`src/rtl/hex_disp_ctrl_pkg.sv`:
```
// Shared parameters, FSM encoding and BCD helper for the hex/decimal display controller.
package hex_disp_ctrl_pkg;

  localparam int          NUM_DIGITS = 6;
  localparam int          VALUE_W    = 20;
  localparam int unsigned DEC_MAX    = 999999;

  typedef enum logic [1:0] {
    ST_IDLE   = 2'd0,
    ST_CONV   = 2'd1,
    ST_COMMIT = 2'd2
  } state_t;

  // Shift-add-3 correction applied to each BCD digit before every shift.
  function automatic logic [3:0] add3(input logic [3:0] d);
    return (d >= 4'd5) ? d + 4'd3 : d;
  endfunction

endpackage

```
`src/rtl/hex_disp_ctrl_if.sv`:
```
// Request/result bundle between a display client and hex_disp_ctrl.
interface hex_disp_ctrl_if #(
  parameter int NUM_DIGITS = hex_disp_ctrl_pkg::NUM_DIGITS,
  parameter int VALUE_W    = hex_disp_ctrl_pkg::VALUE_W
);
  logic [VALUE_W-1:0]      value;
  logic                    load;
  logic                    mode;
  logic                    lzb;
  logic [NUM_DIGITS-1:0]   dotin;
  logic [4*NUM_DIGITS-1:0] digits;
  logic [NUM_DIGITS-1:0]   en;
  logic [NUM_DIGITS-1:0]   dot;
  logic                    busy;
  logic                    done;
  logic                    ovf;

  modport master (
    output value, load, mode, lzb, dotin,
    input  digits, en, dot, busy, done, ovf
  );

  modport slave (
    input  value, load, mode, lzb, dotin,
    output digits, en, dot, busy, done, ovf
  );
endinterface

```
`src/rtl/hex_disp_ctrl_bin2bcd.sv`:
```
// Sequential shift-add-3 binary to BCD converter, one input bit per cycle.
// done flags the cycle whose closing edge performs the final shift.
module bin2bcd_seq #(
  parameter int VALUE_W    = hex_disp_ctrl_pkg::VALUE_W,
  parameter int NUM_DIGITS = hex_disp_ctrl_pkg::NUM_DIGITS
) (
  input  logic                    clk,
  input  logic                    rst,
  input  logic                    start,
  input  logic [VALUE_W-1:0]      bin,
  output logic                    busy,
  output logic                    done,
  output logic [4*NUM_DIGITS-1:0] bcd
);
  import hex_disp_ctrl_pkg::*;

  localparam int DW = 4*NUM_DIGITS;
  localparam int CW = $clog2(VALUE_W+1);

  logic [VALUE_W-1:0] bin_q;
  logic [DW-1:0]      bcd_q;
  logic [DW-1:0]      adj;
  logic [CW-1:0]      cnt;

  always_comb begin
    adj = '0;
    for (int i = 0; i < NUM_DIGITS; i++) begin
      adj[4*i +: 4] = add3(bcd_q[4*i +: 4]);
    end
  end

  always_ff @(posedge clk) begin
    if (rst) begin
      busy  <= 1'b0;
      cnt   <= '0;
      bin_q <= '0;
      bcd_q <= '0;
    end else if (start) begin
      busy  <= 1'b1;
      cnt   <= '0;
      bin_q <= bin;
      bcd_q <= '0;
    end else if (busy) begin
      bcd_q <= {adj[DW-2:0], bin_q[VALUE_W-1]};
      bin_q <= {bin_q[VALUE_W-2:0], 1'b0};
      cnt   <= cnt + 1'b1;
      if (cnt == CW'(VALUE_W-1)) begin
        busy <= 1'b0;
      end
    end
  end

  assign done = busy && (cnt == CW'(VALUE_W-1));
  assign bcd  = bcd_q;

endmodule

```
`src/rtl/hex_disp_ctrl.sv`:
```
// Converts a binary value to hex or decimal digit nibbles with blanking and decimal points,
// publishing all display outputs together on a single commit edge.
module hex_disp_ctrl #(
  parameter int NUM_DIGITS = hex_disp_ctrl_pkg::NUM_DIGITS,
  parameter int VALUE_W    = hex_disp_ctrl_pkg::VALUE_W
) (
  input  logic           clk,
  input  logic           rst,
  hex_disp_ctrl_if.slave bus
);
  import hex_disp_ctrl_pkg::*;

  localparam int DW = 4*NUM_DIGITS;
  localparam int IW = (NUM_DIGITS > 1) ? $clog2(NUM_DIGITS) : 1;

  state_t state_q, state_d;
  logic   stage_q;
  logic   accept, bcd_start, prep, commit_fire;
  logic   bcd_busy, bcd_done;
  logic [DW-1:0] bcd;

  logic [VALUE_W-1:0]    cap_value;
  logic                  cap_mode, cap_lzb;
  logic [NUM_DIGITS-1:0] cap_dotin;

  logic [DW-1:0]         src_dig, dig_c, res_dig, dig_q;
  logic [NUM_DIGITS-1:0] en_c, dot_c, res_en, res_dot, en_q, dot_q;
  logic                  ovf_c, res_ovf, ovf_q, done_q;
  logic [IW-1:0]         top;

  bin2bcd_seq #(.VALUE_W(VALUE_W), .NUM_DIGITS(NUM_DIGITS)) u_bcd (
    .clk   (clk),
    .rst   (rst),
    .start (bcd_start),
    .bin   (bus.value),
    .busy  (bcd_busy),
    .done  (bcd_done),
    .bcd   (bcd)
  );

  // COMMIT spans two cycles: stage 0 registers the result, stage 1 publishes it.
  always_ff @(posedge clk) begin
    if (rst) begin
      state_q <= ST_IDLE;
      stage_q <= 1'b0;
    end else begin
      state_q <= state_d;
      stage_q <= (state_q == ST_COMMIT) && !stage_q;
    end
  end

  always_comb begin
    state_d = state_q;
    case (state_q)
      ST_IDLE:   if (bus.load) state_d = bus.mode ? ST_CONV : ST_COMMIT;
      ST_CONV:   if (bcd_done) state_d = ST_COMMIT;
      ST_COMMIT: if (stage_q)  state_d = ST_IDLE;
      default:   state_d = ST_IDLE;
    endcase
  end

  always_comb begin
    accept      = (state_q == ST_IDLE) && bus.load;
    bcd_start   = accept && bus.mode;
    prep        = (state_q == ST_COMMIT) && !stage_q;
    commit_fire = (state_q == ST_COMMIT) && stage_q;
  end

  // Blanking keeps every digit up to the highest nonzero digit or requested dot.
  always_comb begin
    ovf_c   = cap_mode && (32'(cap_value) > DEC_MAX);
    src_dig = cap_mode ? bcd : DW'(cap_value);
    top     = '0;
    for (int i = 0; i < NUM_DIGITS; i++) begin
      if (src_dig[4*i +: 4] != 4'd0 || cap_dotin[i]) top = IW'(i);
    end
    en_c = '0;
    for (int i = 0; i < NUM_DIGITS; i++) begin
      en_c[i] = !cap_lzb || (IW'(i) <= top);
    end
    dig_c = src_dig;
    dot_c = cap_dotin;
    if (ovf_c) begin
      dig_c = '0;
      en_c  = '0;
      dot_c = '0;
    end
  end

  always_ff @(posedge clk) begin
    if (rst) begin
      cap_value <= '0;
      cap_mode  <= 1'b0;
      cap_lzb   <= 1'b0;
      cap_dotin <= '0;
      res_dig   <= '0;
      res_en    <= '0;
      res_dot   <= '0;
      res_ovf   <= 1'b0;
      dig_q     <= '0;
      en_q      <= '0;
      dot_q     <= '0;
      ovf_q     <= 1'b0;
      done_q    <= 1'b0;
    end else begin
      done_q <= commit_fire;
      if (accept) begin
        cap_value <= bus.value;
        cap_mode  <= bus.mode;
        cap_lzb   <= bus.lzb;
        cap_dotin <= bus.dotin;
      end
      if (prep) begin
        res_dig <= dig_c;
        res_en  <= en_c;
        res_dot <= dot_c;
        res_ovf <= ovf_c;
      end
      if (commit_fire) begin
        dig_q <= res_dig;
        en_q  <= res_en;
        dot_q <= res_dot;
        ovf_q <= res_ovf;
      end
    end
  end

  assign bus.digits = dig_q;
  assign bus.en     = en_q;
  assign bus.dot    = dot_q;
  assign bus.ovf    = ovf_q;
  assign bus.done   = done_q;
  assign bus.busy   = (state_q != ST_IDLE) || bcd_busy;

endmodule

```
`src/flat_wrapper.sv`:
```
// flat-port wrapper written by rule: the top's interface ports become plain ports
module hex_disp_ctrl_flat import hex_disp_ctrl_pkg::*;
#(
  parameter int NUM_DIGITS = hex_disp_ctrl_pkg::NUM_DIGITS,
  parameter int VALUE_W    = hex_disp_ctrl_pkg::VALUE_W
)
  (clk, rst, bus_value, bus_load, bus_mode, bus_lzb, bus_dotin, bus_digits, bus_en, bus_dot, bus_busy, bus_done, bus_ovf);
  hex_disp_ctrl_if #(.NUM_DIGITS(NUM_DIGITS), .VALUE_W(VALUE_W)) bus_i ();
  input  logic clk;
  input  logic rst;
  input wire logic [$bits(bus_i.value)-1:0] bus_value;
  input wire logic [$bits(bus_i.load)-1:0] bus_load;
  input wire logic [$bits(bus_i.mode)-1:0] bus_mode;
  input wire logic [$bits(bus_i.lzb)-1:0] bus_lzb;
  input wire logic [$bits(bus_i.dotin)-1:0] bus_dotin;
  output wire logic [$bits(bus_i.digits)-1:0] bus_digits;
  output wire logic [$bits(bus_i.en)-1:0] bus_en;
  output wire logic [$bits(bus_i.dot)-1:0] bus_dot;
  output wire logic [$bits(bus_i.busy)-1:0] bus_busy;
  output wire logic [$bits(bus_i.done)-1:0] bus_done;
  output wire logic [$bits(bus_i.ovf)-1:0] bus_ovf;
  assign bus_i.value = bus_value;
  assign bus_i.load = bus_load;
  assign bus_i.mode = bus_mode;
  assign bus_i.lzb = bus_lzb;
  assign bus_i.dotin = bus_dotin;
  assign bus_digits = bus_i.digits;
  assign bus_en = bus_i.en;
  assign bus_dot = bus_i.dot;
  assign bus_busy = bus_i.busy;
  assign bus_done = bus_i.done;
  assign bus_ovf = bus_i.ovf;
  hex_disp_ctrl #(.NUM_DIGITS(NUM_DIGITS), .VALUE_W(VALUE_W)) u_core (.clk(clk), .rst(rst), .bus(bus_i));
endmodule
```
`config.mk`:
```
export PLATFORM = ihp-sg13g2
export DESIGN_NAME = hex_disp_ctrl_flat
export DESIGN_NICKNAME = d
export VERILOG_FILES = /design/src/rtl/hex_disp_ctrl_pkg.sv /design/src/rtl/hex_disp_ctrl_if.sv /design/src/rtl/hex_disp_ctrl_bin2bcd.sv /design/src/rtl/hex_disp_ctrl.sv /design/src/flat_wrapper.sv
export SDC_FILE = /design/constraint.sdc
export NUM_CORES = 1
export LEC_CHECK = 0
export BUFFER_PORTS_ARGS = -buffer_cell sg13g2_buf_2
export CORE_MARGIN = 24
export CORE_UTILIZATION = 25
export CTS_BUF_LIST = sg13g2_buf_4 sg13g2_buf_8
export CTS_CLUSTER_DIAMETER = 200
export DETAILED_ROUTE_END_ITERATION = 8
export PLACE_DENSITY = 0.38
export SLEW_MARGIN = 25
export SYNTH_ARGS = -nofsm -noshare
export SYNTH_HDL_FRONTEND = slang
export SYNTH_SLANG_ARGS = --single-unit
```
`constraint.sdc`:
```
create_clock -name clk -period 1.65 [get_ports clk]
set_clock_uncertainty 0.15 [all_clocks]
set_input_delay 0.2475 -clock clk [delete_from_list [all_inputs] [get_ports clk]]
set_output_delay 0.2475 -clock clk [all_outputs]
set_load 0.02 [all_outputs]
```
==> out/qor.csv, run 1 <==
stage,metric,value,unit
power_and_ir_drop,p_comb_share,7.1,%
grt,grt_pass1_wl,44890,um
worst_setup_path,cp_data_required_time,1.67,ns
synthesis,synth_area_leaders,"dfrbpq_1, nand2_1, a21oi_1",
synthesis,synth.largest_area_cell,dfrbpq_1,
power_and_ir_drop,p_seq_share,57.3,%
layout,drive_above_1_share,12.78,%
power_and_ir_drop,p_switching,1675,uW
sta,final_hold_viol_count,0,
placement,io_buffers,69,
clock_tree,cts_tree,built,
sta,relSlewSlack,86.62,%
floorplan,start_util,25.69,%
clock_tree,clockBufferDepth,3,
synthesis,syn_inst,817,
worst_setup_path,critPathLaunchType,flop,
synthesis,synth.top_cell.area_share,56.46,%
detailed_routing,wl,29030,um
grt,grt_max_degree,17,
detailed_routing,wl_metal4,99,um
power_and_ir_drop,peakVddDrop,19.05,mV
sta,setup_tns,0,ns
detailed_routing,metal3_length,14050,um
power_and_ir_drop,p_clk_share,35.6,%
sta,setup-violations-final,0,
hold_path,hp-class,primary input to flop,
grt,grt_overflow_total,0,
worst_setup_path,cp-end-kind,flop,
floorplan,tapCellCount,0,
floorplan,io_pins,70,
detailed_routing,vias,6108,
power_and_ir_drop,finalPower,9446,uW
outcome,violations,fanout limit,
clock_tree,clk_pin_slew,0.03,ns
worst_setup_path,cp_max_fo,8,
sta,hold_ws,0.04741,ns
clock_tree,cts-buffers-inserted,49,
layout,multiInputGateArea,5031,um2
sta,drv_fanout,1,
floorplan,die_height,280.7,um
detailed_routing,via_per_inst,5.275,
detailed_routing,metal2_length,14890,um
synthesis,ys_ff_latch,156,
layout,nFillCells,3531,
detailed_routing,drtIter0Drc,199,
floorplan,rows,60,
worst_setup_path,critical_path_class,flop to flop,
clock_tree,insertion_delay,0.31,ns
synthesis,yosysSeqAreaShare,56.46,%
synthesis,synth.distinct_cells,34,
detailed_routing,wire_per_inst,25.07,um
grt,grt_pass1_vias,6630,
layout,fin_util,32.36,%
floorplan,die_x,280.7,um
layout,final_nets,1187,
grt,track_usage,5.014,%
sta,final.min_clock_period,1.489,ns
synthesis,syn_area_per_cell,16.57,um2
synthesis,ys.flop_type,dfrbpq_1,
detailed_routing,drc,0,
layout,syn_to_final_growth,25.95,%
worst_setup_path,crit_arrival,1.51,ns
power_and_ir_drop,p_int,7768,uW
sta,min_period_over_period,90.26,%
sta,rsz0062_at_grt,false,
clock_tree,ctsHtreeMaxLevel,5,
detailed_routing,drtPass1Iterations,4,
placement,dp_hpwl,22440,um
sta,tightest_slew,0.3354,ns
synthesis,synth_area,13540,um2
placement,finalWeightedCongestion,0.4816,
layout,fin_cells,1158,
power_and_ir_drop,power_density,554.1,nW/um2
floorplan,coreArea,52690,um2
clock_tree,cts_root_buf,buf_8,
detailed_routing,drt.antenna.violating_nets,0,
worst_setup_path,r2r_slack,0.16,ns
sta,timing.final.max_slew_violations,0,
floorplan,die_area,78780,um2
placement,placed_cells,1078,
clock_tree,cts_setup_buffers,0,
layout,ff_latch_area,7642,um2
run,max_cap_violations,0,
grt,antenna_found_initial,0,
power_and_ir_drop,switching_share,17.73,%
power_and_ir_drop,p_leak,2.292,uW
sta,max_clock_freq,0.6715,GHz
outcome,outcome,"finished, violations left",
layout,n_antenna_cell,0,
synthesis,yosysWarnings,1,
clock_tree,cts_sinks,156,
## layer usage
layer | track usage, % | share of wire [%] | vias to the layer above
Metal1 | - | - | 3412
Metal2 | 11.49 | 51 | 2675
Metal3 | 8.811 | 48 | 21
Metal4 | 0 | 0.34 | 0
Metal5 | 0 | 0 | -
## Yosys cell counts (2+ instances only)
cell      count
xnor2_1       3
a221oi_1     27
nand3_1      12
a22oi_1      10
mux2_1        5
o21ai_1      61
buf_1        41
nand2b_1      4
dfrbpq_1    156
nor2_1       66
nor2_2        2
xor2_1        7
buf_2        22
buf_8         2
inv_1        20
buf_4         4
nor2b_1      20
buf_16        3
and2_1       19
nor3_1       22
a21o_1        2
a21oi_1     108
nor4_1        7
nand2_1     181
nand4_1       4
## worst max-delay path, stage by stage (launching register included)
cell	delay, ns
dfrbpq_1	0.22
nor2b_2	0.17
nand2b_2	0.15
a21oi_2	0.12
nand3b_1	0.10
buf_2	0.14
buf_1	0.18
o21ai_1	0.12
## power by group through the flow
stage          Clock [uW]  Sequential, uW  Combinational (uW)
3_3_place_gp            0            5450                 647
2_1_floorplan           0            5420                 435
6_report             3370            5410                 673
3_5_place_dp            0            5450                 643
5_1_grt              3630            5420                 769
4_1_cts              3450            5410                 684
## layout make-up
class	count	area share, %
flip-flops and latches	156	44.83
clock buffers	49	6.779
clock inverters	4	0.1277
tie cells	156	6.641
repair buffers	205	11.43
inverters	21	0.6811
multi-input cells	567	29.51
## sequential cells by signal, summed over array words and instances, names as in the netlist, 20 cells and up
name                flops
u_core.bus.digits      24
u_core.cap_value       20
u_core.res_dig         24
u_core.u_bcd.bcd       24
u_core.u_bcd.bin_q     20
## final timing paths
kind                                                       from                         endpoint  depth (start not counted)
worst min register to register  u_core.res_dig[16]$_SDFFE_PP0P_  u_core.res_dig[16]$_SDFFE_PP0P_                          2
worst min-delay path                                   bus_load   u_core.state_q[0]$_SDFFE_PP0P_                          3
worst max-delay path             u_core.state_q[1]$_SDFFE_PP0P_   u_core.res_dig[7]$_SDFFE_PP0P_                          7
worst max register to register   u_core.state_q[1]$_SDFFE_PP0P_   u_core.res_dig[7]$_SDFFE_PP0P_                          7
## cells in the final DEF, fill, tap and decap left out, types with 10 or more instances in the layout
master           n
nand2_1        181
dfrbpq_1       156
tiehi          156
a21oi_1        108
buf_1           88
buf_2           82
nor2_1          66
o21ai_1         61
buf_8           50
a221oi_1        27
dlygate4sd3_1   27
inv_1           24
nor3_1          22
nor2b_1         20
and2_1          19
nand3_1         12
a22oi_1         10
## kinds of logic (layout without fill, tap and decap cells)
| group | count (synthesis) | in the layout | synth area share [%] |
|---|---|---|---|
| AND/OR/NAND/NOR | 343 | 343 | 20.11 |
| AO/OA/AOI/OAI | 209 | 209 | 15.32 |
| flip-flops | 156 | 156 | 56.46 |
| buffers and inverters | 93 | 279 | 6.314 |
| XOR/XNOR | 10 | 10 | 1.072 |
| multiplexers | 5 | 5 | 0.6703 |
| other | 1 | 156 | 0.05362 |
## metrics by stage
| step | setup slack, ns | instance area (um2) |
|---|---|---|
| floorplan | 0.4386 | 14660 |
| global placement | 0.2000 | 15430 |
| detailed placement | 0.1521 | 15430 |
| CTS | 0.1471 | 17050 |
| global route | 0.004280 | 17050 |
| finish | 0.1608 | 17050 |
## what timing repair did
| action | 4_1_cts | 5_1_grt |
|---|---|---|
| resized for setup | 0 | 0 |
| setup endpoints to repair | 0 | 0 |
| endpoints found under the hold margin | 43 | 0 |
| hold buffers | 27 | 0 |
(Power assumes the default switching activity.)
==> run 2, diff against run 1 <==
--- a/config.mk
+++ b/config.mk
@@ -7,11 +7,11 @@
 export LEC_CHECK = 0
 export BUFFER_PORTS_ARGS = -buffer_cell sg13g2_buf_2
 export CORE_MARGIN = 24
-export CORE_UTILIZATION = 25
+export CORE_UTILIZATION = 57
 export CTS_BUF_LIST = sg13g2_buf_4 sg13g2_buf_8
 export CTS_CLUSTER_DIAMETER = 200
 export DETAILED_ROUTE_END_ITERATION = 8
-export PLACE_DENSITY = 0.38
+export PLACE_DENSITY = 0.77
 export SLEW_MARGIN = 25
 export SYNTH_ARGS = -nofsm -noshare
 export SYNTH_HDL_FRONTEND = slang
==> out/qor.csv, run 2 (synthesized netlist as in run 1, its figures left out) <==
stage,metric,value,unit,change
layout,ff_latch_area,7642,um2,unchanged
grt,antenna_found_initial,0,,unchanged
detailed_routing,via_per_inst,5.519,,+4.6%
sta,rsz0062_at_grt,false,,
floorplan,tapCellCount,0,,unchanged
power_and_ir_drop,p_leak,0.5039,uW,-78%
clock_tree,cts_tree,built,,
clock_tree,ctsHtreeMaxLevel,5,,unchanged
sta,max_clock_freq,0.6737,GHz,+0.33%
outcome,violations,fanout limit,,
grt,grt_pass1_wl,40460,um,-9.9%
sta,final_hold_viol_count,0,,unchanged
sta,setup-violations-final,0,,unchanged
clock_tree,cts_sinks,156,,unchanged
clock_tree,clk_pin_slew,0.03,ns,about the same
power_and_ir_drop,power_density,553.7,nW/um2,about the same
worst_setup_path,critical_path_class,flop to flop,,
power_and_ir_drop,peakVddDrop,28.86,mV,+51%
sta,drv_fanout,1,,unchanged
placement,dp_hpwl,18740,um,-16%
layout,final_nets,1165,,-1.9%
grt,track_usage,8.247,%,+3.2 points
worst_setup_path,cp-end-kind,flop,,
clock_tree,cts-buffers-inserted,49,,unchanged
clock_tree,cts_root_buf,buf_8,,
detailed_routing,metal3_length,11330,um,-19%
detailed_routing,drtPass1Iterations,4,,unchanged
sta,final.min_clock_period,1.484,ns,-0.004894 ns
placement,placed_cells,1054,,-2.2%
floorplan,die_x,202.1,um,-28%
sta,setup_tns,0,ns,unchanged
layout,drive_above_1_share,12.41,%,-0.37 points
layout,syn_to_final_growth,24.76,%,
clock_tree,clockBufferDepth,3,,unchanged
placement,finalWeightedCongestion,0.5152,,+7.0%
worst_setup_path,cp_data_required_time,1.67,ns,about the same
floorplan,rows,40,,-33%
hold_path,hp-class,primary input to flop,,
worst_setup_path,critPathLaunchType,flop,,
grt,grt_max_degree,17,,unchanged
worst_setup_path,cp_max_fo,8,,unchanged
detailed_routing,vias,6270,,+2.7%
clock_tree,insertion_delay,0.31,ns,about the same
detailed_routing,wire_per_inst,22.05,um,-12%
clock_tree,ctsResizeCount,0,,unchanged
detailed_routing,wl,25050,um,-14%
run,max_cap_violations,0,,unchanged
layout,nFillCells,1042,,-70%
layout,n_antenna_cell,0,,unchanged
detailed_routing,drt.antenna.violating_nets,0,,unchanged
layout,layout_common_cells,"nand2_1, dfrbpq_1, tiehi",,
floorplan,start_util,58.10,%,+32 points
layout,multiInputGateArea,5031,um2,unchanged
detailed_routing,metal2_length,13100,um,-12%
sta,timing.final.max_slew_violations,0,,unchanged
placement,io_buffers,69,,unchanged
grt,grt_overflow_total,0,,unchanged
sta,tightest_slew,0.3768,ns,+0.04144 ns
grt,grt_pass1_vias,6586,,-0.66%
outcome,outcome,"finished, violations left",,
sta,min_period_over_period,89.96,%,-0.30 points
floorplan,io_pins,70,,unchanged
sta,relSlewSlack,84.97,%,-1.7 points
floorplan,coreArea,23300,um2,-56%
layout,fin_cells,1136,,-1.9%
detailed_routing,drtIter0Drc,279,,+40%
detailed_routing,wl_metal4,613,um,+520%
layout,final_common_cell,nand2_1,,
detailed_routing,drc,0,,unchanged
floorplan,die_height,202.1,um,-28%
worst_setup_path,crit_arrival,1.50,ns,about the same
floorplan,die_area,40840,um2,-48%
run 2: area by class of cell:
cell class                      instances  share of cell area [%]
Tie cell                              156                   6.705
Sequential cell                       156                   45.26
Clock inverter                          4                  0.1289
Clock buffer                           49                   6.844
Timing Repair Buffer                  183                   10.58
Inverter                               21                  0.6877
Multi-Input combinational cell        567                   29.79
run 2: metrics by stage:
step	utilization [%]	setup WS [ns]	power, uW	area (um2)	hold slack (ns)
6_report	72.48	0.1656	9350	16890	0.01834
5_1_grt	72.48	0.07205	9650	16890	0.009864
4_1_cts	72.42	0.1154	9370	16870	0.009494
3_5_place_dp	65.41	0.1310	6021	15240	0.1268
3_3_place_gp	65.41	0.2152	6007	15240	0.1224
2_1_floorplan	-	0.4386	5859	14660	0.1122
run 2: final timing paths:
check | from | end | slack [ns] | depth (start not counted)
setup / recovery | u_core.state_q[0]$_SDFFE_PP0P_ | u_core.cap_value[6]$_SDFFE_PP0P_ | 0.17 | 7
hold / removal | bus_mode | u_core.cap_mode$_SDFFE_PP0P_ | 0.02 | 3
setup reg to reg | u_core.state_q[0]$_SDFFE_PP0P_ | u_core.cap_value[6]$_SDFFE_PP0P_ | 0.17 | 7
hold reg to reg | u_core.res_dig[9]$_SDFFE_PP0P_ | u_core.res_dig[9]$_SDFFE_PP0P_ | 0.13 | 2
run 2: what timing repair did:
action,4_1_cts,5_1_grt
hold buffers,28,0
endpoints found under the hold margin,42,0
setup buffers,0,1
setup endpoints to repair,0,4
run 2: layer usage:
layer	part of all wire (%)	vias to the layer above	track usage [%]
Metal5	0	-	0
Metal4	2.4	2	0.03200
Metal3	45	116	13.26
Metal2	52	2791	20.47
Metal1	-	3361	-
run 2: critical path, cell delays in order, from the launching register on:
cell,delay [ns]
dfrbpq_1,0.22
nor2_2,0.09
and2_1,0.20
buf_2,0.15
buf_1,0.16
buf_1,0.19
nand2_1,0.09
a21oi_1,0.09
run 2: power by group:
group | switching, uW | internal, uW
clock network | 1130 | 2180
logic | 378 | 241
registers | 84.5 | 5340
